==> src/rtl/hilo_divider_pkg.sv <==
// Shared CPU definitions for the HI/LO divider: FSM state encodings and default width.
package hilo_divider_pkg;

    typedef enum logic [1:0] {
        IDLE = 2'd0,
        RUN  = 2'd1,
        DONE = 2'd2
    } state_t;

    localparam int unsigned WIDTH_DEFAULT = 32;

endpackage

==> src/rtl/hilo_divider_div_step.sv <==
// One restoring-division iteration: shift {remainder, quotient} left, trial-subtract, restore or keep.
module hilo_divider_div_step
    import hilo_divider_pkg::*;
#(
    parameter int unsigned width = WIDTH_DEFAULT
) (
    input  logic [width-1:0] rem,
    input  logic [width-1:0] quo,
    input  logic [width-1:0] divisor,
    output logic [width-1:0] rem_next,
    output logic [width-1:0] quo_next
);

    logic [width:0] shifted;
    logic [width:0] diff;

    always_comb begin
        shifted  = {rem, quo[width-1]};
        diff     = shifted - {1'b0, divisor};
        // Borrow out of the width+1-bit subtract means the trial went negative.
        if (!diff[width]) begin
            rem_next = diff[width-1:0];
            quo_next = {quo[width-2:0], 1'b1};
        end else begin
            rem_next = shifted[width-1:0];
            quo_next = {quo[width-2:0], 1'b0};
        end
    end

endmodule

==> src/rtl/hilo_divider.sv <==
// Multi-cycle restoring divider for MIPS DIV/DIVU; one quotient bit per cycle, one-cycle write strobe to HI/LO.
module hilo_divider
    import hilo_divider_pkg::*;
#(
    parameter int unsigned width = WIDTH_DEFAULT
) (
    input  logic             Clock,
    input  logic             Reset,
    input  logic             Start,
    input  logic             Signed,
    input  logic [width-1:0] A,
    input  logic [width-1:0] B,
    output logic             Busy,
    output logic [width-1:0] Quotient,
    output logic [width-1:0] Remainder,
    output logic             WriteEnable
);

    localparam int unsigned CW = $clog2(width);

    state_t state;
    state_t state_next;

    logic [CW-1:0]    count;
    logic             signed_l;
    logic             sign_a;
    logic             sign_b;
    logic             zero_div;
    logic [width-1:0] a_orig;
    logic [width-1:0] b_mag;
    logic [width-1:0] rem;
    logic [width-1:0] quo;
    logic [width-1:0] rem_next;
    logic [width-1:0] quo_next;
    logic [width-1:0] q_fix;
    logic [width-1:0] r_fix;
    logic             last;

    assign last = (count == CW'(width - 1));

    hilo_divider_div_step #(.width(width)) u_step (
        .rem      (rem),
        .quo      (quo),
        .divisor  (b_mag),
        .rem_next (rem_next),
        .quo_next (quo_next)
    );

    always_ff @(posedge Clock) begin
        if (Reset) state <= IDLE;
        else       state <= state_next;
    end

    always_comb begin
        state_next  = state;
        Busy        = 1'b0;
        WriteEnable = 1'b0;
        case (state)
            IDLE: if (Start) state_next = RUN;
            RUN: begin
                Busy = 1'b1;
                if (last) state_next = DONE;
            end
            DONE: begin
                WriteEnable = 1'b1;
                state_next  = Start ? RUN : IDLE;
            end
            default: state_next = IDLE;
        endcase
    end

    // Final fix-up applied to the last iteration's magnitudes as they are registered.
    always_comb begin
        q_fix = quo_next;
        r_fix = rem_next;
        if (zero_div) begin
            q_fix = '1;
            r_fix = a_orig;
        end else if (signed_l) begin
            q_fix = (sign_a ^ sign_b) ? -quo_next : quo_next;
            r_fix = sign_a ? -rem_next : rem_next;
        end
    end

    always_ff @(posedge Clock) begin
        if (Reset) begin
            count     <= '0;
            signed_l  <= 1'b0;
            sign_a    <= 1'b0;
            sign_b    <= 1'b0;
            zero_div  <= 1'b0;
            a_orig    <= '0;
            b_mag     <= '0;
            rem       <= '0;
            quo       <= '0;
            Quotient  <= '0;
            Remainder <= '0;
        end else begin
            case (state)
                IDLE, DONE: begin
                    if (Start) begin
                        signed_l <= Signed;
                        sign_a   <= A[width-1];
                        sign_b   <= B[width-1];
                        zero_div <= (B == '0);
                        a_orig   <= A;
                        quo      <= (Signed && A[width-1]) ? -A : A;
                        b_mag    <= (Signed && B[width-1]) ? -B : B;
                        rem      <= '0;
                        count    <= '0;
                    end
                end
                RUN: begin
                    rem   <= rem_next;
                    quo   <= quo_next;
                    count <= count + 1'b1;
                    if (last) begin
                        Quotient  <= q_fix;
                        Remainder <= r_fix;
                    end
                end
                default: ;
            endcase
        end
    end

endmodule

==> config.mk <==
export PLATFORM = ihp-sg13g2
export DESIGN_NAME = hilo_divider
export DESIGN_NICKNAME = d
export VERILOG_FILES = /design/src/rtl/hilo_divider_pkg.sv /design/src/rtl/hilo_divider_div_step.sv /design/src/rtl/hilo_divider.sv
export SDC_FILE = /design/constraint.sdc
export NUM_CORES = 1
export LEC_CHECK = 0
export BUFFER_PORTS_ARGS = -buffer_cell sg13g2_buf_4
export CAP_MARGIN = 5
export CORE_MARGIN = 22
export CORE_UTILIZATION = 45
export CTS_BUF_LIST = sg13g2_buf_16
export CTS_CLUSTER_DIAMETER = 50
export CTS_CLUSTER_SIZE = 5
export DETAILED_ROUTE_END_ITERATION = 8
export PLACE_DENSITY = 0.72
export SYNTH_ARGS = -nofsm -noshare
export SYNTH_HDL_FRONTEND = slang
export SYNTH_SLANG_ARGS = --single-unit
export TNS_END_PERCENT = 30
==> constraint.sdc <==
create_clock -name Clock -period 3.9 [get_ports Clock]
set_input_delay 0.585 -clock Clock [delete_from_list [all_inputs] [get_ports Clock]]
set_output_delay 0.585 -clock Clock [all_outputs]
set_load 0.01 [all_outputs]
# Yosys cells after proc, flatten, opt, wreduce, memory -nomap -nowiden
# Index checks and enable logic that the tools add are counted.
# classes
add_sub_neg	6
eq_ne	6
mux	22
bitwise_logic	1
n_reduce_logical	10
# ops
cell	n
$mux W32	11
$neg A32 Y32	4
$pmux W32 S2	2
$sub A33 B32 Y33	1
$logic_not A32 Y1	1
$pmux W5 S2	1
$reduce_and A2 Y1	4
$ne A2 B2 Y1 const B	3
$pmux W2 S3	1
$add A5 B1 Y5 const B	1
$eq A5 B5 Y1 const B	1
$mux W5	1
$mux W1	4
$mux W2	2
$eq A2 B1 Y1 const B	1
$eq A2 B2 Y1 const B	1
$logic_and A1 B1 Y1	2
$logic_not A2 Y1	1
$reduce_bool A2 Y1	1
$reduce_or A2 Y1	1
$xor A1 B1 Y1	1
# totals
register_bits	203
in_bits	68

# Longest topological paths before layout
# Gate-level depths: netlist (run 1).
# depth
word_depth	6
depth_mapped	23
depth_no_buf	15

# By module
# A second synthesis (run 1) with hierarchy kept.
# unflattened
hier_cells	1983
area_unflattened_um2	27137.1
# modules_own_cells
module	n_inst	cells_each	area_per_inst_um2	seq_area_each_um2
hilo_divider	1	1553	22891.5	9895.7
hilo_divider_div_step	1	430	4245.6	0.0

# Worst setup path before layout (run 1)
# No wires, ideal clock.
# synth_timing
kind	input to register
from	input B[0]
to	register b_mag[31]
setup_ns	0.126
arrival_time_ns	2.867
slack_ns	0.907
path_stages	18
path_buffers	3
cell_sequence	buf_1 -> nor4_2 -> and4_1 -> buf_2 -> nand4_1 -> nor4_2 -> and4_1 -> buf_1 -> nand4_1 -> nor4_2 -> nand3b_1 -> nor4_2 -> nand2b_1 -> or3_1 -> or2_1 -> nand2_1 -> nand3_1 -> a21oi_1
# synth_between
elab_chain_len	2
# synth_rtl
element	line_no	source
from (decl)	hilo_divider.sv:12	input logic [width-1:0] B,
$neg A32 Y32	hilo_divider.sv:108	b_mag <= (Signed && B[width-1]) ? -B : B;
$mux W32	hilo_divider.sv:108	
to (signal assigned)	hilo_divider.sv:108	
to (decl)	hilo_divider.sv:30	logic [width-1:0] b_mag;
# Every way passes these cells.
# A chain may end at the register's enable or synchronous reset.

# Worst setup path after layout (run 1)
# layout_timing
from	input A[0]
to	register quo[31]
# layout_between
elab_chain_len	4
# layout_rtl
element	line_no	source
from (decl)	hilo_divider.sv:11	input logic [width-1:0] A,
$neg A32 Y32	hilo_divider.sv:107	quo <= (Signed && A[width-1]) ? -A : A;
$mux W32	hilo_divider.sv:107	
$mux W32	hilo_divider.sv:101	if (Start) begin
$pmux W32 S2	hilo_divider.sv:99	case (state)
to (signal assigned)	hilo_divider.sv:107	
to (signal assigned)	hilo_divider.sv:115	quo <= quo_next;
to (decl)	hilo_divider.sv:32	logic [width-1:0] quo;
# Every way passes these cells. The select of a mux whose other input is x is not followed.

==> impl_metrics.csv, run 1 <==
group,metric,value,unit
worst_setup_path,critPathLaunchType,"input pin",
synth,synth_warnings,1,
clock_network,cts_resized,0,
outcome,outcome,"finished, final reports clean",
routing,drtPass1Iterations,5,
worst_setup_path,r2r_end,"Remainder[28]",
global_routing,grt_pass1_vias,14155,
synth,synth_top_area_cell,"dfrbpq_1",
routing,routed_wl,60.92,mm
synth,synth_area,27350,sq um
pwr,swShare,23.59,%
worst_setup_path,reg2regPathDepth,17,
pwr,p_int,5568,uW
placement,pre_cts_slack,229.1,ps
global_routing,grt_pass1_wl,94.80,mm
timing,fin_worst_skew,11.09,ps
synth,synth_cells,2045,
routing,vias,14247,
finish,drive_above_1_share,9.662,%
worst_setup_path,worstPathMaxFanout,6,
pwr,clockPowerShare,41.1,%
routing,first_iter_violations,939,
routing,drc,0,
timing,drv_fanout,0,
worst_setup_path,r2r_slack,520,ps
routing,wl_per_cell,26.05,microns
clock_network,h-tree-depth,3,
min_path,min_to,"a_orig[18]",
min_path,min_path_cells,2,
floorplanning,nWellTaps,0,
finish,layout_commonest_cell,"nand2_1",
synth,avgSynthCellArea,13.38,sq um
clock_network,insertion_delay,270,ps
synth,synth-seq-cells,202,
clock_network,clock_path_buffers,3,
global_routing,grt_max_degree,9,
worst_setup_path,end_kind,"register",
pwr,pwr-share-seq,41.1,%
synth,synth_top_cell_area_share,36.18,%
min_path,worstHoldStart,"a_orig[18]",
worst_setup_path,arrival,3420,ps
clock_network,clockRootBuffer,"buf_16",
min_path,hp-class,"register to register",
global_routing,track_usage,9.363,%
clock_network,postCtsSetupBuffers,0,
placement,io_buffers,133,
pwr,comb_power_share,17.8,%
timing,fmax,0.2948,GHz
run,max_cap_violations,0,
floorplanning,die_area,84420,sq um
placement,hpwl,49.04,mm
floorplanning,io_pins,134,
synth,yosysSeqAreaShare,36.18,%
timing,setup_viol_count_final,0,
worst_setup_path,r2r_start,"b_mag[1]",
timing,finalSetupTns,0,ps
floorplanning,die_h,290.6,microns
clock_network,path_clk_slew,20,ps
synth,synthFlopType,"dfrbpq_1",
clock_network,cts_hold_buffers,0,
synth,synth_cell_types,37,
pwr,p_leak,1.942,uW
pwr,peakVddDrop,4347,uV
timing,finalCritPeriodShare,86.98,%
routing,ant_nets,0,
placement,placed_area,29550,sq um
worst_setup_path,critPathKind,"input pin to register",
timing,slew_headroom,81.84,%
finish,num_antenna_cells,0,
worst_setup_path,required,3930,ps
floorplanning,die_w,290.6,microns
pwr,power.density,226.1,nW/um^2
floorplanning,core,60500,sq um
timing,hold_viol_final,0,
pwr,power.switching,1719,uW
finish,final_net_count,2390,
timing,rsz0062_at_grt,"no",
placement,gp_congestion,0.5320,
timing,worst_pin_slew,455.5,ps
timing,slew_viol_final,0,
global_routing,grt_antenna_before_repair,0,
finish,final_area,32250,sq um
finish,area_growth,17.89,%
floorplanning,start_util,45.21,%
synth,synth_area_leaders,"dfrbpq_1 36%, xnor2_1 6.6%, a21oi_1 6.5%, nand2_1 6.2%, nor2_1 6.1%",
global_routing,grt-ovfl-total,0,
finish,layout_common_cells,"233 x nand2_1, 229 x nor2_1, 202 x dfrbpq_1, 202 x tiehi, 197 x a21oi_1",
timing,timing.final.ws_setup,507.7,ps
timing,period_needed,3392,ps
clock_network,cts_inserted_buffers,55,
clock_network,cts_tree,"built",
routing,vias_per_cell,6.091,
floorplanning,fp-row-count,65,
clock_network,cts_sinks,202,
cell families after synthesis:
group,after synthesis,synth area share (%)
AO/OA/AOI/OAI,444,16.09
XOR/XNOR,169,8.969
buffers and inverters,346,10.10
flip-flops,202,36.18
multiplexers,11,0.7297
other,1,0.02653
AND/OR/NAND/NOR,872,27.90
worst max-delay path by stage:
| stage | start | end | slack, ps | depth (start not counted) |
|---|---|---|---|---|
| detailed placement | A[0] | quo[31] | 230 | 15 |
| floorplan | B[0] | b_mag[31] | 910 | 18 |
| CTS | A[0] | quo[31] | 490 | 15 |
| global placement | A[0] | quo[31] | 290 | 15 |
| global route | A[0] | quo[31] | 210 | 15 |
| finish | A[0] | quo[31] | 510 | 15 |
per-stage QoR:
step	util, %	total power [uW]	std cells	hold slack [ps]
2_1_floorplan	-	4065	2246	275.5
3_3_place_gp	48.83	4238	2265	288.6
3_5_place_dp	48.83	4279	2265	290.6
4_1_cts	53.30	7275	2339	296.6
5_1_grt	53.30	7531	2339	307.0
6_report	53.30	7290	2339	297.1
synthesized netlist by cell type, types with 42 or more instances:
| master | n |
|---|---|
| nand2_1 | 233 |
| nor2_1 | 229 |
| buf_1 | 203 |
| dfrbpq_1 | 202 |
| a21oi_1 | 197 |
| o21ai_1 | 130 |
| xnor2_1 | 125 |
| nor3_1 | 76 |
| inv_1 | 72 |
| a22oi_1 | 63 |
| nand2b_1 | 50 |
| nand3_1 | 46 |
| xor2_1 | 44 |
| nor2b_1 | 42 |
routing by layer:
layer   up-vias  global-route usage (%)  wire length, microns
Metal5        -                       0                    46
Metal4       10                  0.2246                  2879
Metal3      439                   14.64                 26630
Metal2     6439                   23.54                 31360
Metal1     7359                       -                     -
registers in the layout, summed over array words and instances, names as in the netlist, 2 cells and up:
signal	count
quo	32
Quotient	32
count	5
a_orig	31
rem	32
state	2
Remainder	32
b_mag	32
power groups by stage:
stage	registers [uW]	clock network (uW)	logic (uW)
floorplan	2960	0	1110
CTS	3000	3000	1270
detailed placement	3020	0	1260
finish	3000	3000	1300
global placement	3010	0	1220
global route	3010	3100	1430
critical path, stage by stage:
cell and delay, ps:
buf_4 70, or4_1 240, nor4_2 240, nand4_1 250, or4_1 290, nor4_1 210, nand2b_1 160, nor3_1 180
nand2b_1 100, or2_1 120, or2_1 130, nor4_1 180, nor2b_1 210, a21oi_1 100, nor3_1 320
final cells by class:
type | count | area [sq um]
fillers | 3474 | 28250
multi-input cells | 1496 | 14690
flip-flops and latches | 202 | 9896
repair buffers | 293 | 3104
clock buffers | 57 | 2586
tie cells | 202 | 1466
inverters | 72 | 391.9
clock inverters | 17 | 116.1
Note: power is estimated with default switching activity, not from simulation.
==> run 2, diff against run 1 <==
--- a/config.mk
+++ b/config.mk
@@ -7,12 +7,12 @@
 export LEC_CHECK = 0
 export BUFFER_PORTS_ARGS = -buffer_cell sg13g2_buf_4
 export CAP_MARGIN = 5
-export CORE_MARGIN = 22
 export CORE_UTILIZATION = 45
 export CTS_BUF_LIST = sg13g2_buf_16
 export CTS_CLUSTER_DIAMETER = 50
 export CTS_CLUSTER_SIZE = 5
 export DETAILED_ROUTE_END_ITERATION = 8
+export MAX_ROUTING_LAYER = Metal4
 export PLACE_DENSITY = 0.72
 export SYNTH_ARGS = -nofsm -noshare
 export SYNTH_HDL_FRONTEND = slang
==> impl_metrics.csv, run 2 (synthesized netlist as in run 1, its figures left out) <==
group,metric,value,unit
outcome,outcome,"finished, final reports clean",
clock_network,cts_inserted_buffers,55,
clock_network,cts_hold_buffers,0,
global_routing,grt_pass1_vias,14392,
finish,final_area,32260,sq um
timing,fmax,0.2899,GHz
clock_network,cts_resized,0,
timing,worst_pin_slew,429.2,ps
timing,setup_viol_count_final,0,
clock_network,cts_tree,"built",
timing,finalCritPeriodShare,88.46,%
pwr,p_leak,1.885,uW
timing,finalSetupTns,0,ps
finish,final_net_count,2393,
global_routing,grt_pass1_wl,94.28,mm
worst_setup_path,arrival,3480,ps
clock_network,postCtsSetupBuffers,0,
pwr,peakVddDrop,6424,uV
routing,drtPass1Iterations,5,
floorplanning,die_area,79270,sq um
placement,dp.cells,2268,
routing,wl_per_cell,25.47,microns
global_routing,grt-ovfl-total,0,
worst_setup_path,critPathKind,"input pin to register",
min_path,min_path_cells,2,
worst_setup_path,r2r_slack,490,ps
floorplanning,start_util,45.92,%
timing,period_needed,3450,ps
placement,hpwl,48.29,mm
floorplanning,die_h,281.6,microns
routing,routed_wl,59.63,mm
worst_setup_path,reg2regPathDepth,17,
floorplanning,io_pins,134,
worst_setup_path,r2r_start,"b_mag[1]",
finish,layout_commonest_cell,"nand2_1",
placement,gp_congestion,0.6803,
finish,fill_cells,3406,
clock_network,cts_sinks,202,
worst_setup_path,end_kind,"register",
min_path,worstHoldStart,"a_orig[26]",
pwr,power.density,225.4,nW/um^2
clock_network,h-tree-depth,3,
finish,num_antenna_cells,0,
min_path,hp-class,"register to register",
routing,ant_nets,0,
global_routing,track_usage,13.43,%
clock_network,insertion_delay,270,ps
finish,drive_above_1_share,9.440,%
timing,slew_viol_final,0,
min_path,min_to,"a_orig[26]",
timing,hold_viol_final,0,
clock_network,clockRootBuffer,"buf_16",
worst_setup_path,critPathLaunchType,"input pin",
floorplanning,die_w,281.6,microns
routing,drc,0,
floorplanning,core,59570,sq um
worst_setup_path,worstPathMaxFanout,6,
worst_setup_path,r2r_end,"Remainder[28]",
global_routing,grt_max_degree,9,
floorplanning,nWellTaps,0,
placement,io_buffers,133,
finish,area_growth,17.92,%
timing,rsz0062_at_grt,"no",
floorplanning,fp-row-count,64,
placement,placed_area,29550,sq um
clock_network,clock_path_buffers,3,
global_routing,grt_antenna_before_repair,0,
run,max_cap_violations,0,
timing,slew_headroom,82.88,%
routing,first_iter_violations,967,
worst_setup_path,required,3930,ps
clock_network,path_clk_slew,20,ps
pwr,p_total,7271,uW
routing,vias,14316,
routing,vias_per_cell,6.115,
finish,stdcell_count,2341,
timing,hold_ws,298.9,ps
timing,fin_worst_skew,6.769,ps
finish,layout_common_cells,"233 x nand2_1, 229 x nor2_1, 202 x dfrbpq_1, 202 x tiehi, 197 x a21oi_1",
timing,drv_fanout,0,
run 2: changes by cell type in the layout (fill, tap and decap cells not counted), sizes merged:
| cell | before | now |
|---|---|---|
| inv | 89 | 88 |
| buf | 350 | 353 |
run 2: metrics by stage:
| stage | worst slack (ps) | util, % |
|---|---|---|
| CTS | 380.5 | 54.15 |
| global route | 107.5 | 54.15 |
| detailed placement | 221.0 | 49.61 |
| floorplan | 906.9 | - |
| global placement | 289.5 | 49.61 |
| finish | 450.0 | 54.15 |
run 2: final cells by class:
| type | count | area (sq um) | share of cell area, % |
|---|---|---|---|
| Clock buffer | 57 | 2586 | 8.016 |
| Clock inverter | 16 | 116.1 | 0.3600 |
| Inverter | 72 | 391.9 | 1.215 |
| Multi-Input combinational cell | 1496 | 14690 | 45.53 |
| Sequential cell | 202 | 9896 | 30.68 |
| Tie cell | 202 | 1466 | 4.545 |
| Timing Repair Buffer | 296 | 3114 | 9.652 |
run 2: layer usage:
metal	vias up	global-route usage, %	wire, microns
Metal4	0	0.4045	3002
Metal2	6475	24.25	30660
Metal1	7358	-	-
Metal5	-	-	0
Metal3	483	15.16	25970
run 2: how the worst max path moves through the flow:
stage               startpoint  cells past startpoint         to  slack (ps)
global route              A[0]                     15    quo[31]         110
detailed placement        A[0]                     15    quo[31]         220
CTS                       A[0]                     15    quo[31]         380
global placement          A[0]                     15    quo[31]         290
finish                    A[0]                     15    quo[31]         450
floorplan                 B[0]                     18  b_mag[31]         910
run 2: power breakdown:
part,internal (uW),total (uW),switching (uW)
logic,506,1290,786
registers,2920,3000,74.0
clock network,2140,2980,841
total,5570,7270,1700
run 2: worst max-delay path, cell delays in order:
cell and delay, ps:
buf_4 70, or4_1 250, nor4_2 230, nand4_1 260
or4_1 300, nor4_1 200, nand2b_1 160, nor3_1 180
nand2b_1 120, or2_1 130, or2_1 130, nor4_1 230
nor2b_1 200, a21oi_1 100, nor3_1 320
